<file path="config.mk">
export PLATFORM = asap7
export DESIGN_NAME = iterative_divider
export DESIGN_NICKNAME = d
export VERILOG_FILES = /design/src/rtl/iterative_divider.sv
export SDC_FILE = /design/constraint.sdc
export NUM_CORES = 1
export LEC_CHECK = 0
export BUFFER_PORTS_ARGS = -buffer_cell BUFx2_ASAP7_75t_R
export CAP_MARGIN = 20
export CORE_UTILIZATION = 42
export CORNER = BC
export DETAILED_ROUTE_END_ITERATION = 10
export GPL_TIMING_DRIVEN = 0
export SYNTH_ARGS = -nofsm -noshare
export SYNTH_HDL_FRONTEND = slang
export SYNTH_SLANG_ARGS = --single-unit
</file>
<file path="constraint.sdc">
# times in ps, capacitances in fF
create_clock -name clk -period 330 [get_ports clk]
set_input_delay 33 -clock clk [delete_from_list [all_inputs] [get_ports clk]]
set_output_delay 33 -clock clk [all_outputs]
set_load 10 [all_outputs]
</file>
<file path="src/rtl/iterative_divider.sv">
// Multi-cycle restoring divider for MIPS DIV/DIVU, one quotient bit per cycle.
// Quotient goes to o_lo, remainder to o_hi; o_busy stalls the pipeline while
// a division is in flight.
// Optional: define DIV_BY_ZERO_DETECT_EN to add o_div_by_zero and a short-cut
// path that skips the iterative phase when the divisor is zero.
//
// state | meaning
// IDLE  | waiting for i_start; outputs hold the last result
// CALC  | WIDTH shift-subtract iterations on operand magnitudes
// SIGN  | apply sign correction, register o_lo/o_hi, pulse o_done
module iterative_divider #(
  parameter int WIDTH = 32
) (
  input  logic             clk,
  input  logic             reset,
  input  logic             i_start,
  input  logic             i_signed,
  input  logic [WIDTH-1:0] i_dividend,
  input  logic [WIDTH-1:0] i_divisor,
  input  logic             i_cancel,
  output logic             o_busy,
  output logic             o_done,
  output logic [WIDTH-1:0] o_lo,
  output logic [WIDTH-1:0] o_hi
`ifdef DIV_BY_ZERO_DETECT_EN
  ,
  output logic             o_div_by_zero
`endif
);

  localparam int CW = $clog2(WIDTH);

  typedef enum logic [1:0] {
    IDLE = 2'd0,
    CALC = 2'd1,
    SIGN = 2'd2
  } state_t;

  state_t           state_q, state_d;
  logic [CW-1:0]    cnt_q, cnt_d;
  logic [WIDTH-1:0] rem_q, rem_d;
  logic [WIDTH-1:0] quo_q, quo_d;
  logic [WIDTH-1:0] dvs_q, dvs_d;
  logic             neg_quo_q, neg_quo_d;
  logic             neg_rem_q, neg_rem_d;
  logic             busy_q, busy_d;
  logic             done_q, done_d;
  logic [WIDTH-1:0] lo_q, lo_d;
  logic [WIDTH-1:0] hi_q, hi_d;
`ifdef DIV_BY_ZERO_DETECT_EN
  logic             dbz_q, dbz_d;
`endif

  logic [WIDTH:0]   shifted;
  logic             fits;
  logic [WIDTH-1:0] trial;

  function automatic logic [WIDTH-1:0] mag(input logic [WIDTH-1:0] v);
    return v[WIDTH-1] ? -v : v;
  endfunction

  // Trial subtraction: shifted partial remainder against the divisor. When it
  // fits, the difference is below the divisor, so WIDTH bits hold it exactly.
  always_comb begin
    shifted = {rem_q, quo_q[WIDTH-1]};
    fits    = (shifted >= {1'b0, dvs_q});
    trial   = shifted[WIDTH-1:0] - dvs_q;
  end

  // Next-state and datapath update
  always_comb begin
    state_d   = state_q;
    cnt_d     = cnt_q;
    rem_d     = rem_q;
    quo_d     = quo_q;
    dvs_d     = dvs_q;
    neg_quo_d = neg_quo_q;
    neg_rem_d = neg_rem_q;
    busy_d    = busy_q;
    done_d    = 1'b0;
    lo_d      = lo_q;
    hi_d      = hi_q;
`ifdef DIV_BY_ZERO_DETECT_EN
    dbz_d     = dbz_q;
`endif
    case (state_q)
      IDLE: begin
        if (i_start && !i_cancel) begin
          rem_d   = '0;
          cnt_d   = '0;
          busy_d  = 1'b1;
          state_d = CALC;
          // A zero divisor runs on the raw dividend with no sign correction,
          // so the natural result is LO = all ones, HI = original dividend.
          if (i_signed && (i_divisor != '0)) begin
            quo_d     = mag(i_dividend);
            dvs_d     = mag(i_divisor);
            neg_quo_d = i_dividend[WIDTH-1] ^ i_divisor[WIDTH-1];
            neg_rem_d = i_dividend[WIDTH-1];
          end else begin
            quo_d     = i_dividend;
            dvs_d     = i_divisor;
            neg_quo_d = 1'b0;
            neg_rem_d = 1'b0;
          end
`ifdef DIV_BY_ZERO_DETECT_EN
          dbz_d = 1'b0;
          if (i_divisor == '0) begin
            quo_d   = '1;
            rem_d   = i_dividend;
            state_d = SIGN;
          end
`endif
        end
      end
      CALC: begin
        if (i_cancel) begin
          state_d = IDLE;
          busy_d  = 1'b0;
        end else begin
          rem_d = fits ? trial : shifted[WIDTH-1:0];
          quo_d = {quo_q[WIDTH-2:0], fits};
          cnt_d = cnt_q + CW'(1);
          if (cnt_q == CW'(WIDTH - 1)) begin
            state_d = SIGN;
          end
        end
      end
      SIGN: begin
        state_d = IDLE;
        busy_d  = 1'b0;
        if (!i_cancel) begin
          lo_d   = neg_quo_q ? -quo_q : quo_q;
          hi_d   = neg_rem_q ? -rem_q : rem_q;
          done_d = 1'b1;
`ifdef DIV_BY_ZERO_DETECT_EN
          dbz_d  = (dvs_q == '0);
`endif
        end
      end
      default: begin
        state_d = IDLE;
        busy_d  = 1'b0;
      end
    endcase
  end

  // State register
  always_ff @(posedge clk) begin
    if (reset) begin
      state_q <= IDLE;
    end else begin
      state_q <= state_d;
    end
  end

  // Datapath and output registers
  always_ff @(posedge clk) begin
    if (reset) begin
      cnt_q     <= '0;
      rem_q     <= '0;
      quo_q     <= '0;
      dvs_q     <= '0;
      neg_quo_q <= 1'b0;
      neg_rem_q <= 1'b0;
      busy_q    <= 1'b0;
      done_q    <= 1'b0;
      lo_q      <= '0;
      hi_q      <= '0;
`ifdef DIV_BY_ZERO_DETECT_EN
      dbz_q     <= 1'b0;
`endif
    end else begin
      cnt_q     <= cnt_d;
      rem_q     <= rem_d;
      quo_q     <= quo_d;
      dvs_q     <= dvs_d;
      neg_quo_q <= neg_quo_d;
      neg_rem_q <= neg_rem_d;
      busy_q    <= busy_d;
      done_q    <= done_d;
      lo_q      <= lo_d;
      hi_q      <= hi_d;
`ifdef DIV_BY_ZERO_DETECT_EN
      dbz_q     <= dbz_d;
`endif
    end
  end

  assign o_busy = busy_q;
  assign o_done = done_q;
  assign o_lo   = lo_q;
  assign o_hi   = hi_q;
`ifdef DIV_BY_ZERO_DETECT_EN
  assign o_div_by_zero = dbz_q;
`endif

endmodule

</file>
==> results of run 1 <==
[cell usage in the layout, fill, tap and decap left out, types with 4 or more instances in the layout]
cell type  Yosys  final
NOR2x1        30     30
OA31x2         7      7
AO221x1        9      8
NAND2x1      112    111
BUFx4f         0      7
DFFHQNx1     171    162
MAJx2         14     14
OA211x2      105    105
AO31x2         6      6
AND4x1        21     19
AOI21x1       33     33
DFFHQNx2       0      9
AND3x1        98     94
INVx1        131    129
BUFx2        106    233
BUFx3          0     31
XOR2x2        42     42
BUFx10         0     16
OR5x1          8      8
OR2x2         27     27
OR4x1         13     13
AOI211x1      14     14
OR3x1         73     72
AND5x2         0      6
OAI21x1       32     32
OA21x2        57     57
AO22x1         6      6
BUFx6f         0      9
AO32x1        41     41
AND2x2        84     81
XNOR2x2      138    138
AO21x1       104    104
OAI22x1        4      4
[worst max-delay path by stage]
stage | from | endpoint | slack (ps) | cells after the start
final | dvs_q[10]$_SDFFE_PP0P_ | rem_q[13]$_SDFFE_PP0P_ | 4 | 12
after global routing | dvs_q[10]$_SDFFE_PP0P_ | rem_q[17]$_SDFFE_PP0P_ | -0.6 | 12
after CTS | quo_q[0]$_SDFFE_PP0P_ | o_lo[29]$_SDFFE_PP0P_ | 0.2 | 11
after detailed placement | i_dividend[1] | quo_q[30]$_SDFFE_PP0P_ | -39 | 11
after global placement | i_dividend[1] | quo_q[30]$_SDFFE_PP0P_ | -38 | 11
after floorplan | i_dividend[1] | quo_q[30]$_SDFFE_PP0P_ | -5 | 10
[flip-flops by register name, summed over array words and instances, names as in the netlist]
register	count
state_q	2
neg_rem_q	1
o_lo	32
cnt_q	5
o_hi	32
o_busy	1
rem_q	32
dvs_q	32
o_done	1
neg_quo_q	1
quo_q	32
[what timing repair did]
action                                  4_1_cts  5_1_grt
setup buffers                                 7        9
hold buffers                                 21        0
pin swaps                                     2        5
endpoints found under the setup margin       37       33
hold endpoints to repair                     18        0
resized for setup                            39       19
gates cloned                                  0        0
[where the power goes]
group          switching [mW]  total (mW)  internal [mW]
clock network           0.332       0.824          0.492
logic                   0.274       0.571          0.297
registers              0.0435       0.867          0.824
total                   0.649        2.26           1.61
[kinds of logic (layout without fill, tap and decap cells)]
group | Yosys count | after routing | share of synthesized area
and+or+nand+nor | 475 | 475 | 0.229
adders and majority gates | 15 | 15 | 0.0110
buffers and inverters | 237 | 439 | 0.0724
DFF | 171 | 171 | 0.268
xor gates and xnor gates | 180 | 180 | 0.155
AOI/OAI and AO/OA | 425 | 425 | 0.264
[synth_stat cells]
master / number
AND2x2: 84
AND3x1: 98
AND4x1: 21
AND5x1: 7
AO211x2: 3
AO21x1: 104
AO221x1: 9
AO22x1: 6
AO31x2: 6
AO32x1: 41
AOI211x1: 14
AOI21x1: 33
AOI221x1: 1
AOI22x1: 1
BUFx2: 106
DFFHQNx1: 171
FAx1: 1
INVx1: 131
MAJx2: 14
NAND2x1: 112
NAND3x1: 2
NOR2x1: 30
OA211x2: 105
OA21x2: 57
OA221x2: 1
OA22x2: 1
OA31x2: 7
OAI21x1: 32
OAI22x1: 4
OR2x2: 27
OR3x1: 73
OR4x1: 13
OR5x1: 8
XNOR2x2: 138
XOR2x2: 42
[worst min-delay path: cells and delay by family]
kind / cells / cell delay (ps)
buffers and inverters: 2 / 24
XOR/XNOR: 1 / 18
AO/OA/AOI/OAI: 1 / 7
[routing by layer]
metal  share of wire  vias to the layer above  global-route usage
M2              0.45                     8027               0.288
M1                 -                     5635                   -
M4             0.082                       91              0.0283
M5             0.020                        0              0.0227
M3              0.45                      765               0.202
M7                 0                        -                   0
M6                 0                        0                   0
[final cells by class]
cell class	instances	share of cell area
Clock buffer	26	0.0264
Multi-Input combinational cell	1095	0.584
Sequential cell	171	0.235
Tap cell	154	0.0211
Inverter	131	0.0271
Timing Repair Buffer	171	0.0598
Buffer	105	0.0408
Clock inverter	6	0.00501
==> impl_metrics.toml, run 1 <==
[outcome]
status = "completed"

[synth]
synth_area_leaders = "DFFHQNx1, XNOR2x2, OA211x2, NAND2x1, AO21x1"
ys_ff_latch = 171
netlist_area_um2 = 186
syn_nets = 1573
yosysSeqAreaShare = 0.268
ys.warnings.count = 1
synth_top_area_frac = 0.268
syn_area_per_cell_um2 = 0.124
syn-instance-count = 1503
synth_area_leader_cell = "DFFHQNx1"
netlist-cell-type-count = 35

[critical_path]
crit_type = "reg -> reg"
r2r-start = "dvs_q[10]$_SDFFE_PP0P_"
critPathMostFrequentCell = "XNOR2x2"
crit_chain = "BUFx6f -> XNOR2x2 -> AND2x2 -> AND3x2 -> AND4x1 -> AO221x2 -> OR2x2 -> OA31x2 -> BUFx4f -> AND3x1 -> XNOR2x2 -> AO32x1"
max_stage_delay_ps = 39
crit_buf_inv = 2
crit_path_end_kind = "flop"
critPathMaxFanout = 10
arrival_ps = 388
ff2ff_setup_slack_ps = 4
r2r-end = "rem_q[13]$_SDFFE_PP0P_"
cp-start-kind = "flop"
path_delay_family = "simple AND/OR/NAND/NOR gates"
reg2regPathDepth = 12
crit_required_ps = 392
crit_path_top_delay_cell = "DFFHQNx1"

[grt]
grt_pass1_wl_um = 7330
grt_pass1_vias = 12900
gr-total-overflow = 0
grt_max_degree = 17
track_usage = 0.110

[placed_design]
pre_cts_slack_ps = -39.1
finalWeightedCongestion = 0.588
dpl.hpwl_um = 3920
dpl.cell_count = 1791
port_buffers = 134
place_area_um2 = 201

[layout]
seqCellArea_um2 = 50.0
drive_gt1_frac = 0.480
design_area_um2 = 212
nets = 1762
antenna_cells = 0
num-fill-cells = 2353
syn_to_final_growth_pct = 14.2
final_cells = 1859
finish.utilization = 0.486
multi_input_area_um2 = 124

[routing]
via_per_inst = 7.81
drc = 0
ant_nets = 0
via_count = 14500
wl_m4_um = 405
postRouteWirelength_um = 4940
wl_per_cell_um = 2.66
first_pass_iters = 4
drt_iter0_drc = 424
wl_m2_um = 2240
route.m3.wl_um = 2200

[sta]
tightest_slew_ps = 68.2
hold_viol_final = 0
slew_viol_final = 0
clock_skew_ps = 4.67
layout_worst_path_cycle_share = 0.987
setup_tns_ps = 0
rsz0062_at_grt = "true"
finalSetupViolations = 0
setup_ws_ps = 4.26
min_period_ps = 326
worst_hold_slack_ps = 5.30
fmaxAchievable_ghz = 3.07
slew_headroom = 0.787

[clock_network]
cts_max_level = 4
cts_buffers = 17
insertion_delay_ps = 66
cts.clk_slew.worst_paths_ps = 14
cts_sinks = 171
clockBufferDepth = 2
cts_tree = "built"
cts-root-buf = "BUFx4"

[die]
ioPinCount = 135
core_um2 = 437
die_h_um = 23.0
fp-row-count = 77
start_util = 0.426
die_width_um = 23.0
dieArea_um2 = 531

[power_and_ir_drop]
leakage_nw = 158
power_mw = 2.26
p_per_area_nw_per_um2 = 10700
ir_drop_v = 0.00436

[worst_hold_path]
min_path_type = "in -> reg"
hold-path-cell-count = 4
holdCritStartpoint = "i_dividend[12]"
holdPathEnd = "quo_q[12]$_SDFFE_PP0P_"

[run]
cap_violations = 0
(Power assumes the default switching activity.)
==> inputs of run 2 (changes only) <==
--- a/config.mk
+++ b/config.mk
@@ -7,6 +7,7 @@
 export LEC_CHECK = 0
 export BUFFER_PORTS_ARGS = -buffer_cell BUFx2_ASAP7_75t_R
 export CAP_MARGIN = 20
+export CORE_ASPECT_RATIO = 1.2
 export CORE_UTILIZATION = 42
 export CORNER = BC
 export DETAILED_ROUTE_END_ITERATION = 10
==> constraint.sdc (replaced) <==
# times in ps, capacitances in fF
create_clock -name clk -period 290 [get_ports clk]
set_input_delay 29 -clock clk [delete_from_list [all_inputs] [get_ports clk]]
set_output_delay 29 -clock clk [all_outputs]
set_load 10 [all_outputs]
==> run 2 against run 1 <==
Worst setup slack got worse by 26 ps. Critical endpoint is now rem_q[6]$_SDFFE_PP0P_. Via count rose by 4.4%. Largest cell class unchanged. The run now ends with negative setup slack unresolved. First-iteration DRC count fell by 26%. Highest routed layer unchanged. Maximum frequency rose by 4.3%. Cell area rose by 6.4%. Routed wire length rose by 6.7%. Total power rose by 30%. Register-to-register slack got worse by 26 ps. Utilization rose by 2.7 points.
==> impl_metrics.toml, run 2 (same netlist as run 1, synthesis figures left out) <==
[sta]
layout_worst_path_cycle_share = 1.08
slew_viol_final = 0
worst_hold_slack_ps = 1.84
clock_skew_ps = 6.43
min_period_ps = 312
finalSetupViolations = 38
fmaxAchievable_ghz = 3.20
rsz0062_at_grt = "true"
tightest_slew_ps = 66.5
setup_ws_ps = -22.2
hold_viol_final = 0
slew_headroom = 0.792

[die]
die_width_um = 21.2
ioPinCount = 135
dieArea_um2 = 531
start_util = 0.423
die_h_um = 25.0
fp-row-count = 85
core_um2 = 440

[routing]
ant_nets = 0
first_pass_iters = 4
via_count = 15200
wl_per_cell_um = 2.69
via_per_inst = 7.73
drt_iter0_drc = 315
postRouteWirelength_um = 5270
drc = 0

[placed_design]
finalWeightedCongestion = 0.599
dpl.hpwl_um = 3960
port_buffers = 134
pre_cts_slack_ps = -74.7
place_area_um2 = 204
dpl.cell_count = 1807

[grt]
track_usage = 0.118
grt_pass1_vias = 13600
grt_max_degree = 17
grt_pass1_wl_um = 7740
gr-total-overflow = 0

[layout]
syn_to_final_growth_pct = 21.5
layout_commonest_cell = "BUFx2"
nets = 1849
design_area_um2 = 226
num-fill-cells = 2383
antenna_cells = 0
final_cells = 1962
mostFrequentLayoutCells = "BUFx2, DFFHQNx1, XNOR2x2"
drive_gt1_frac = 0.521

[critical_path]
ff2ff_setup_slack_ps = -22
arrival_ps = 367
crit_required_ps = 345
crit_path_end_kind = "flop"
crit_type = "reg -> reg"
r2r-end = "rem_q[6]$_SDFFE_PP0P_"
reg2regPathDepth = 12
r2r-start = "dvs_q[21]$_SDFFE_PP0P_"
crit_start = "dvs_q[21]$_SDFFE_PP0P_"
cp-start-kind = "flop"
cp-endpoint = "rem_q[6]$_SDFFE_PP0P_"
critPathMaxFanout = 10

[clock_network]
cts_tree = "built"
cts-root-buf = "BUFx8"
cts_sinks = 171
insertion_delay_ps = 64
cts_max_level = 4
cts.clk_slew.worst_paths_ps = 13
clockBufferDepth = 2
cts_buffers = 17

[worst_hold_path]
min_path_type = "in -> reg"

[power_and_ir_drop]
ir_drop_v = 0.00570
leakage_nw = 176
p_per_area_nw_per_um2 = 13000

[run]
cap_violations = 0

[outcome]
status = "finished with violations"
violations = "negative setup slack"
==> run 2: cell count changes in the layout (fill, tap and decap cells not counted), moves of 3 or more <==
cell,previous run,this run
BUFx10,16,0
BUFx6f,9,26
BUFx3,31,112
BUFx16f,0,16
AND2x4,3,17
AND3x4,1,4
DFFHQNx2,9,26
BUFx4f,7,3
DFFHQNx1,162,145
AND2x2,81,67
BUFx2,233,223
INVx2,2,5
INVx1,129,126
==> run 2: metrics by stage <==
| stage | util | total power [mW] | TNS (ps) |
|---|---|---|---|
| 2_1_floorplan | - | 1.54 | -759 |
| 5_1_grt | 0.513 | 3.00 | -617 |
| 6_report | 0.513 | 2.94 | -501 |
| 4_1_cts | 0.509 | 2.93 | -610 |
| 3_5_place_dp | 0.464 | 1.65 | -3075 |
| 3_3_place_gp | 0.464 | 1.65 | -3022 |
==> run 2: worst min-delay path by stage <==
stage	start	endpoint	slack [ps]	depth (start not counted)
floorplan	i_dividend[12]	quo_q[12]$_SDFFE_PP0P_	41	2
detailed placement	o_lo[18]$_SDFFE_PP0P_	o_lo[18]$_SDFFE_PP0P_	43	2
global placement	o_lo[18]$_SDFFE_PP0P_	o_lo[18]$_SDFFE_PP0P_	43	2
CTS	i_dividend[26]	quo_q[26]$_SDFFE_PP0P_	0.2	4
global route	i_dividend[26]	quo_q[26]$_SDFFE_PP0P_	1	4
finish	i_dividend[26]	quo_q[26]$_SDFFE_PP0P_	2	4
==> run 2: power by group <==
group / internal [mW] / switching [mW] / total (mW)
Combinational: 0.383 / 0.338 / 0.720
Sequential: 0.940 / 0.0412 / 0.981
Clock: 0.791 / 0.447 / 1.24
Total: 2.11 / 0.826 / 2.94
==> run 2: repair_timing <==
action / 4_1_cts / 5_1_grt
setup buffers: 82 / 22
endpoints found under the hold margin: 16 / 0
pin swaps: 45 / 33
cloned: 2 / 0
hold buffers: 19 / 0
gates resized for setup: 57 / 15
endpoints found under the setup margin: 52 / 51
==> run 2: critical path, cell delays in order, from the launching register on <==
cell and delay, ps:
DFFHQNx1 39, BUFx6f 15, XNOR2x2 23, AND2x4 15, AND2x4 15, AND4x1 26
AO221x2 30, AO221x1 17, OA31x2 31, BUFx6f 18, AND3x1 21, XNOR2x2 25
AO32x1 21
==> run 2: layout make-up <==
class                   instances  area (um2)  share of cell area
clock inverters                 8        1.50             0.00665
clock buffers                  24        7.64              0.0338
flip-flops and latches        171        50.2               0.222
multi-input cells            1095         125               0.555
plain buffers                 104        9.29              0.0411
inverters                     131        5.80              0.0257
repair buffers                259        21.0              0.0931
well taps                     170        4.96              0.0219
==> run 2: routing by layer <==
layer | wire, um | share of wire | global-route usage | up-vias
M4 | 426 | 0.081 | 0.0240 | 115
M6 | 0 | 0 | 0 | 0
M5 | 134 | 0.025 | 0.0265 | 0
M7 | 0 | 0 | 0 | -
M1 | - | - | - | 5809
M3 | 2510 | 0.48 | 0.236 | 870
M2 | 2190 | 0.42 | 0.287 | 8364
